--- config.mk ---
export PLATFORM = ihp-sg13g2
export DESIGN_NAME = bus_share_arbiter
export DESIGN_NICKNAME = d
export VERILOG_FILES = /design/src/rtl/bus_share_arbiter_pkg.sv /design/src/rtl/bus_share_arbiter_rr_pick.sv /design/src/rtl/bus_share_arbiter.sv
export SDC_FILE = /design/constraint.sdc
export NUM_CORES = 1
export LEC_CHECK = 0
export BUFFER_PORTS_ARGS = -buffer_cell sg13g2_buf_2
export CELL_PAD_IN_SITES_DETAIL_PLACEMENT = 1
export CELL_PAD_IN_SITES_GLOBAL_PLACEMENT = 1
export CORE_MARGIN = 20
export CORE_UTILIZATION = 38
export DETAILED_ROUTE_END_ITERATION = 16
export GPL_TIMING_DRIVEN = 1
export PLACE_DENSITY = 0.91
export SYNTH_ARGS = -nofsm -noshare
export SYNTH_HDL_FRONTEND = slang
export SYNTH_HIERARCHICAL = 1
export SYNTH_SLANG_ARGS = --single-unit
--- constraint.sdc ---
create_clock -name CLK -period 1.6 [get_ports CLK]
set_input_delay 0.16 -clock CLK [delete_from_list [all_inputs] [get_ports CLK]]
set_output_delay 0.16 -clock CLK [all_outputs]
set_load 0.005 [all_outputs]
--- src/rtl/bus_share_arbiter_pkg.sv ---
// Shared types and elaboration helpers for the bus sharing arbiter and its
// round-robin picker.
package arb_pkg;

    typedef enum logic [1:0] {
        IDLE = 2'd0,
        LOAD = 2'd1,
        HOLD = 2'd2,
        ACKD = 2'd3
    } arb_state_e;

    // Wide enough for the largest legal hold count (255).
    localparam int CNT_W = 8;

    function automatic int clog2(input int value);
        int r;
        r = 0;
        while ((1 << r) < value) begin
            r = r + 1;
        end
        return r;
    endfunction

    function automatic bit params_legal(input int nreq, input int hold_cycles);
        return (nreq >= 2) && (nreq <= 16) && (hold_cycles >= 1) && (hold_cycles <= 255);
    endfunction

endpackage

--- src/rtl/bus_share_arbiter_rr_pick.sv ---
// Combinational round-robin picker: returns the first set request found by
// searching cyclically upward from ptr+1.
module rr_pick
    import arb_pkg::*;
#(
    parameter int N  = 4,
    parameter int IW = clog2(N)
) (
    input  logic [N-1:0]  req,
    input  logic [IW-1:0] ptr,
    output logic          valid,
    output logic [IW-1:0] idx
);

    logic [IW-1:0] cand [N];
    logic [N-1:0]  hit;

    genvar gi;
    generate
        for (gi = 0; gi < N; gi++) begin : g_cand
            logic [IW:0] sum;
            // ptr < N and gi+1 <= N, so one conditional subtract wraps correctly.
            always_comb begin
                sum = {1'b0, ptr} + (IW+1)'(gi + 1);
                if (sum >= (IW+1)'(N)) begin
                    sum = sum - (IW+1)'(N);
                end
                cand[gi] = sum[IW-1:0];
            end
            assign hit[gi] = req[cand[gi]];
        end
    endgenerate

    always_comb begin
        valid = |hit;
        idx   = '0;
        for (int k = N - 1; k >= 0; k--) begin
            if (hit[k]) begin
                idx = cand[k];
            end
        end
    end

endmodule

--- src/rtl/bus_share_arbiter.sv ---
// Round-robin arbiter sharing one registered bus among NREQ four-phase
// REQ/ACK requesters, sequencing each grant through LOAD, HOLD and ACKD.
module bus_share_arbiter
    import arb_pkg::*;
#(
    parameter int NREQ        = 4,
    parameter int WIDTH       = 32,
    parameter int HOLD_CYCLES = 2,
    localparam int IW         = clog2(NREQ)
) (
    input  logic                  CLK,
    input  logic                  RST,
    input  logic [NREQ-1:0]       REQ,
    input  logic [NREQ*WIDTH-1:0] DATA,
    output logic [NREQ-1:0]       ACK,
    output logic [WIDTH-1:0]      BUS,
    output logic                  BUS_EN,
    output logic [IW-1:0]         GNT_ID,
    output logic                  BUSY
);

    generate
        if (!params_legal(NREQ, HOLD_CYCLES)) begin : g_param_error
            $error("bus_share_arbiter: NREQ must be 2..16 and HOLD_CYCLES 1..255");
        end
    endgenerate

    arb_state_e       state_q, state_d;
    logic [CNT_W-1:0] cnt_q, cnt_d;
    logic [IW-1:0]    ptr_q, ptr_d;
    logic [NREQ-1:0]  ack_q, ack_d;
    logic [WIDTH-1:0] bus_q, bus_d;
    logic             bus_en_q, bus_en_d;
    logic [IW-1:0]    gnt_q, gnt_d;
    logic             busy_q, busy_d;

    logic             pick_valid;
    logic [IW-1:0]    pick_idx;
    logic [WIDTH-1:0] data_slice [NREQ];

    genvar gi;
    generate
        for (gi = 0; gi < NREQ; gi++) begin : g_slice
            assign data_slice[gi] = DATA[gi*WIDTH +: WIDTH];
        end
    endgenerate

    rr_pick #(
        .N  (NREQ),
        .IW (IW)
    ) u_rr_pick (
        .req   (REQ),
        .ptr   (ptr_q),
        .valid (pick_valid),
        .idx   (pick_idx)
    );

    always_comb begin
        state_d  = state_q;
        cnt_d    = cnt_q;
        ptr_d    = ptr_q;
        ack_d    = ack_q;
        bus_d    = bus_q;
        bus_en_d = 1'b0;
        gnt_d    = gnt_q;
        case (state_q)
            IDLE: begin
                if (pick_valid) begin
                    state_d  = LOAD;
                    bus_d    = data_slice[pick_idx];
                    gnt_d    = pick_idx;
                    bus_en_d = 1'b1;
                end
            end
            LOAD: begin
                state_d = HOLD;
                cnt_d   = CNT_W'(HOLD_CYCLES - 1);
            end
            HOLD: begin
                // An early REQ withdrawal is ignored here; ACKD absorbs it.
                if (cnt_q == '0) begin
                    state_d       = ACKD;
                    ack_d         = '0;
                    ack_d[gnt_q]  = 1'b1;
                end else begin
                    cnt_d = cnt_q - CNT_W'(1);
                end
            end
            ACKD: begin
                if (!REQ[gnt_q]) begin
                    state_d = IDLE;
                    ack_d   = '0;
                    ptr_d   = gnt_q;
                end
            end
            default: begin
                state_d = IDLE;
            end
        endcase
        busy_d = (state_d != IDLE);
    end

    always_ff @(posedge CLK) begin
        if (RST) begin
            state_q  <= IDLE;
            cnt_q    <= '0;
            ptr_q    <= IW'(NREQ - 1);
            ack_q    <= '0;
            bus_q    <= '0;
            bus_en_q <= 1'b0;
            gnt_q    <= '0;
            busy_q   <= 1'b0;
        end else begin
            state_q  <= state_d;
            cnt_q    <= cnt_d;
            ptr_q    <= ptr_d;
            ack_q    <= ack_d;
            bus_q    <= bus_d;
            bus_en_q <= bus_en_d;
            gnt_q    <= gnt_d;
            busy_q   <= busy_d;
        end
    end

    assign ACK    = ack_q;
    assign BUS    = bus_q;
    assign BUS_EN = bus_en_q;
    assign GNT_ID = gnt_q;
    assign BUSY   = busy_q;

endmodule

==> metrics.cfg, run 1 <==
[run_status]
status=complete, no violations

[worst_setup_path]
required_ns=1.71
critPathArrivalTime_ns=1.57
critPathMaxStageDelay_ns=0.25
r2r-start=ptr_q[1]
worstSetupPathType=flop to flop
crit_slowest_cell=dfrbpq_1
r2r_slack_ns=0.14
path_cells=mux2_1 > a22oi_1 > o21ai_1 > buf_8 > buf_1 > mux2_1 > and3_1 > a22oi_1 > o21ai_1
reg2reg_depth=9
r2r_end=BUS[11]
critPathLaunchType=flop
critical_path.max_fanout=6
cp-end-kind=flop

[timing]
drv_fanout=0
slew_violations=0
hold_viol=0
finalSetupTns_ns=0
grt_setup_unrepaired=false
skew_ns=0.00978
setup_viol=0
clock.fmax_mhz=685
maxSlewHeadroom_pct=89.9
worst_pin_slew_ns=0.253
period_share_pct=91.3
period_minus_slack_ns=1.46

[placed_design]
finalWeightedCongestion=0.620
dp_hpwl_mm=15.5
numPortBuffers=173

[drt]
wirelength_mm=18.1
wl_metal3_mm=7.00
drt_iter0_markers=166
wl_metal2_mm=10.6
wl_per_cell_um=30.0
ant_nets=0
route.detailed.drc=0
viasPerCell=5.64
drt_pre_antenna_iters=4
wl_metal4_um=555
route.vias.total=3406

[min_path]
hp-start=RST
holdCritPathClass=primary input to flop
hold_depth=2
holdPathEnd=GNT_ID[0]

[final_layout]
area_growth_pct=36.0
fin_nets=736
drive_gt1_share_pct=32.8
num_antenna_cells=0
fill_cells=1109
fin_util_pct=54.6

[clock_network]
hold_buffers=0
cts_tree=done
clk_pin_slew_ns=0.06
cts_buffer_depth=2
cts-root-buf=buf_4
htreeDepth=3
cts_resized=0
insertion_delay_ns=0.24
clock_sinks=52
cts_setup_buffers=0
cts-buffers-inserted=9

[logic_synthesis]
ys_warn_count=4
synth-seq-cells=52
syn_area_per_cell_sq_um=17.6
synth_top_area_share_pct=41.4
syn_inst=350
yosysMostFrequentCell=nand2_1
yosysTopAreaCell=dfrbpq_1
synth_top_flop_cell=dfrbpq_1
synth.distinct_cells=33
ys_seq_area_share_pct=41.4
synth.cell_area_sq_um=6150
synth_commonest_cells=65 x nand2_1, 52 x dfrbpq_1, 35 x a21oi_1, 34 x mux2_1
synthTopCellsByArea=dfrbpq_1 41%, mux4_1 12%, mux2_1 10%

[floorplanning]
coreArea_sq_um=15300
die_height_um=167
die_w_um=167
io_pins=174
nWellTaps=0
rows=32
start_util_pct=40.1
dieArea_sq_um=28000

[power_and_ir_drop]
leakage_nw=417
peakVddDrop_uv=5130
powerDensity_nw_per_um2=410

[global_routing]
grt_max_degree=9
grt_pass1_wl_mm=27.3
groute.usage.overall_pct=8.67
overflow=0
grt_antenna_before_repair=0
grt_pass1_vias=3664

[flow_run]
max_cap_violations=0

## routing by layer
| metal | part of all wire, % | up-vias | track usage [%] |
|---|---|---|---|
| Metal1 | - | 1783 | - |
| Metal2 | 58 | 1568 | 24.0 |
| Metal3 | 39 | 55 | 12.0 |
| Metal4 | 3.1 | 0 | 0.160 |
| Metal5 | 0 | - | 0 |
## cell type report
| cell class | count | area, sq um | area share, % |
|---|---|---|---|
| repair buffers | 215 | 1950 | 23.3 |
| clock inverters | 4 | 21.8 | 0.260 |
| flip-flops and latches | 52 | 2550 | 30.5 |
| multi-input cells | 263 | 3290 | 39.4 |
| tie cells | 52 | 377 | 4.51 |
| inverters | 9 | 49.0 | 0.586 |
| clock buffers | 9 | 131 | 1.56 |
## metrics by stage
step | hold slack [ns] | cells | worst slack, ns | instance area [sq um] | power [W]
after floorplan | 0.285 | 401 | 0.371 | 6520 | 0.00255
after global placement | 0.288 | 591 | 0.217 | 8210 | 0.00289
after detailed placement | 0.295 | 591 | 0.155 | 8210 | 0.00294
after CTS | 0.0888 | 604 | 0.131 | 8360 | 0.00346
after global routing | 0.0856 | 604 | 0.0277 | 8360 | 0.00360
final | 0.106 | 604 | 0.139 | 8360 | 0.00343
## flip-flops by register name, indices dropped and copies added (netlist names)
register	cells
BUSY	1
BUS_EN	1
ACK	4
GNT_ID	2
ptr_q	2
BUS	32
cnt_q	8
state_q	2
## worst max-delay path by stage
stage,start,end,slack (ns),depth (start not counted)
2_1_floorplan,ptr_q[1],BUS[17],0.37,9
3_3_place_gp,REQ[3],BUS[14],0.22,10
3_5_place_dp,ptr_q[1],BUS[19],0.15,9
4_1_cts,ptr_q[1],BUS[19],0.13,9
5_1_grt,ptr_q[1],BUS[11],0.03,9
6_report,ptr_q[1],BUS[11],0.14,9
## placed cells by master (no fill, tap or decap), drive strengths merged
cell type and n:
a21o 1, a21oi 35, a221oi 2, a22oi 15, and2 5, and3 14, and4 2, buf 224
dfrbpq 52, inv 13, mux2 34, mux4 19, nand2 66, nand2b 5, nand3 5, nand3b 1
nand4 1, nor2 10, nor2b 7, nor3 12, nor4 5, o21ai 19, or2 2, or3 1
or4 2, tiehi 52
## worst max-delay path, delay by kind of cell (launching register included)
family	cells	cell delay (ns)
AND/OR/NAND/NOR	1	0.14
multiplexers	2	0.37
buffers and inverters	2	0.23
flip-flops	1	0.25
AO/OA/AOI/OAI	4	0.36
## logic make-up after synthesis
| family | count (synthesis) | share of synthesized area [%] |
|---|---|---|
| DFF | 52 | 41.4 |
| muxes | 53 | 21.8 |
| and+or+nand+nor | 138 | 20.4 |
| buffers and inverters | 34 | 4.93 |
| AOI/OAI and AO/OA | 72 | 11.3 |
| other | 1 | 0.118 |
## where the power goes
group / internal (W) / switching [W] / total [W]
clock network: 0.000216 / 0.000302 / 0.000517
logic: 0.000471 / 0.000435 / 0.000906
registers: 0.00194 / 0.0000658 / 0.00201
total: 0.00263 / 0.000802 / 0.00343
(Power assumes the default switching activity.)
==> run 2: changes to the inputs <==
--- a/config.mk
+++ b/config.mk
@@ -12,7 +12,7 @@
 export CORE_UTILIZATION = 38
 export DETAILED_ROUTE_END_ITERATION = 16
 export GPL_TIMING_DRIVEN = 1
-export PLACE_DENSITY = 0.91
+export PLACE_DENSITY = 0.83
 export SYNTH_ARGS = -nofsm -noshare
 export SYNTH_HDL_FRONTEND = slang
 export SYNTH_HIERARCHICAL = 1
==> run 2 against run 1 <==
Net effect: non-clock buffer count decreased by 1; hold slack got worse by 0.0062 ns; power decreased by 1.1%; clock skew increased by 0.0012 ns; routed wire length decreased by 3.7%; cell count decreased by 0.17%; combinational power decreased by 3.2%.
==> metrics.cfg, run 2 (same netlist as run 1, synthesis figures left out) <==
[clock_network]
insertion_delay_ns=0.23  ; was 0.24 ns
clock_sinks=52  ; unchanged
cts-buffers-inserted=9  ; unchanged
cts_tree=done  ; unchanged
cts_setup_buffers=0  ; unchanged
cts-root-buf=buf_4  ; unchanged
cts_buffer_depth=2  ; unchanged
cts_resized=0  ; unchanged
hold_buffers=0  ; unchanged
clk_pin_slew_ns=0.05  ; was 0.06 ns
htreeDepth=3  ; unchanged

[global_routing]
grt_pass1_vias=3624  ; was 3664
grt_pass1_wl_mm=26.1  ; was 27.3 mm
grt_max_degree=9  ; unchanged
grt_antenna_before_repair=0  ; unchanged
groute.usage.overall_pct=8.25  ; was 8.67%
overflow=0  ; unchanged

[final_layout]
final_common_cell=buf_2  ; unchanged
largest_register_ffs=32  ; unchanged
layout_common_cells=176 x buf_2, 65 x nand2_1, 52 x dfrbpq_1, 52 x tiehi  ; was 177 x buf_2, 65 x nand2_1, 52 x dfrbpq_1, 52 x tiehi, 35 x a21oi_1
num_antenna_cells=0  ; unchanged
area_growth_pct=35.5  ; was 36.0%
drive_gt1_share_pct=32.3  ; was 32.8%
fin_nets=735  ; was 736

[timing]
worst_pin_slew_ns=0.247  ; was 0.253 ns
hold_slack_ns=0.0996  ; was 0.106 ns
drv_fanout=0  ; unchanged
period_share_pct=90.2  ; was 91.3%
hold_viol=0  ; unchanged
setup_viol=0  ; unchanged
finalSetupTns_ns=0  ; unchanged
slew_violations=0  ; unchanged
clock.fmax_mhz=693  ; was 685 MHz
period_minus_slack_ns=1.44  ; was 1.46 ns
grt_setup_unrepaired=false  ; unchanged
maxSlewHeadroom_pct=90.1  ; was 89.9%
skew_ns=0.0110  ; was 0.00978 ns

[power_and_ir_drop]
peakVddDrop_uv=8890  ; was 5130 uV
leakage_nw=416  ; was 417 nW
powerDensity_nw_per_um2=407  ; was 410 nW/um^2

[floorplanning]
rows=32  ; unchanged
nWellTaps=0  ; unchanged
dieArea_sq_um=28000  ; unchanged
start_util_pct=40.1  ; unchanged
die_w_um=167  ; unchanged
io_pins=174  ; unchanged
coreArea_sq_um=15300  ; unchanged
die_height_um=167  ; unchanged

[drt]
route.vias.total=3342  ; was 3406
route.detailed.drc=0  ; unchanged
drt_iter0_markers=129  ; was 166
wl_per_cell_um=28.9  ; was 30.0 um
wirelength_mm=17.5  ; was 18.1 mm
viasPerCell=5.54  ; was 5.64
ant_nets=0  ; unchanged
drt_pre_antenna_iters=4  ; unchanged

[min_path]
holdCritPathClass=primary input to flop  ; unchanged

[worst_setup_path]
worstSetupPathType=flop to flop  ; unchanged
required_ns=1.70  ; was 1.71 ns
cp-end-kind=flop  ; unchanged
critPathArrivalTime_ns=1.54  ; was 1.57 ns
critical_path.max_fanout=6  ; unchanged
critPathLaunchType=flop  ; unchanged

[placed_design]
dp_hpwl_mm=15.1  ; was 15.5 mm
finalWeightedCongestion=0.607  ; was 0.620
numPortBuffers=173  ; unchanged

[run_status]
status=complete, no violations  ; unchanged

[flow_run]
max_cap_violations=0  ; unchanged

==> run 2: changes by cell type in the layout (fill, tap and decap cells not counted), sizes merged <==
cell and change:
buf -1
==> run 2: critical path: stages (launching register included) <==
cell	delay [ns]
dfrbpq_1	0.25
mux2_1	0.18
a22oi_1	0.09
o21ai_1	0.06
buf_2	0.11
buf_1	0.14
mux2_1	0.17
and3_1	0.13
a22oi_1	0.07
o21ai_1	0.11
==> run 2: final cells by class <==
type,instances,area (sq um)
clock inverters,4,21.8
repair buffers,214,1910
flip-flops and latches,52,2550
tie cells,52,377
clock buffers,9,131
fillers,1114,7000
multi-input cells,263,3290
inverters,9,49.0
==> run 2: final timing paths <==
path / startpoint / end / slack, ns / depth (start not counted)
worst min-delay path: RST / state_q[0] / 0.1 / 2
worst max-delay path: ptr_q[1] / BUS[0] / 0.16 / 9
worst max register to register: ptr_q[1] / BUS[0] / 0.16 / 9
worst min register to register: BUS[14] / BUS[14] / 0.30 / 2
==> run 2: stage by stage <==
step | utilization (%) | setup slack, ns | cell area [sq um] | std cells | total power [W]
after floorplan | - | 0.371 | 6520 | 401 | 0.00255
after global placement | 53.3 | 0.235 | 8180 | 590 | 0.00289
after detailed placement | 53.3 | 0.170 | 8180 | 590 | 0.00292
after CTS | 54.3 | 0.147 | 8330 | 603 | 0.00342
after global routing | 54.3 | 0.0205 | 8330 | 603 | 0.00355
final | 54.3 | 0.157 | 8330 | 603 | 0.00339
==> run 2: layer usage <==
metal | part of all wire, % | GRT usage (%) | up-vias | wire (um)
Metal5 | 0 | 0 | - | 0
Metal4 | 1.4 | 0 | 0 | 243
Metal3 | 39 | 11.7 | 47 | 6880
Metal2 | 59 | 22.6 | 1512 | 10300
Metal1 | - | - | 1783 | -
==> run 2: power breakdown <==
| part | total [W] | switching [W] | internal [W] |
|---|---|---|---|
| combinational | 0.000877 | 0.000415 | 0.000462 |
| clock | 0.000505 | 0.000289 | 0.000215 |
| sequential | 0.00201 | 0.0000700 | 0.00194 |
| total | 0.00339 | 0.000774 | 0.00262 |
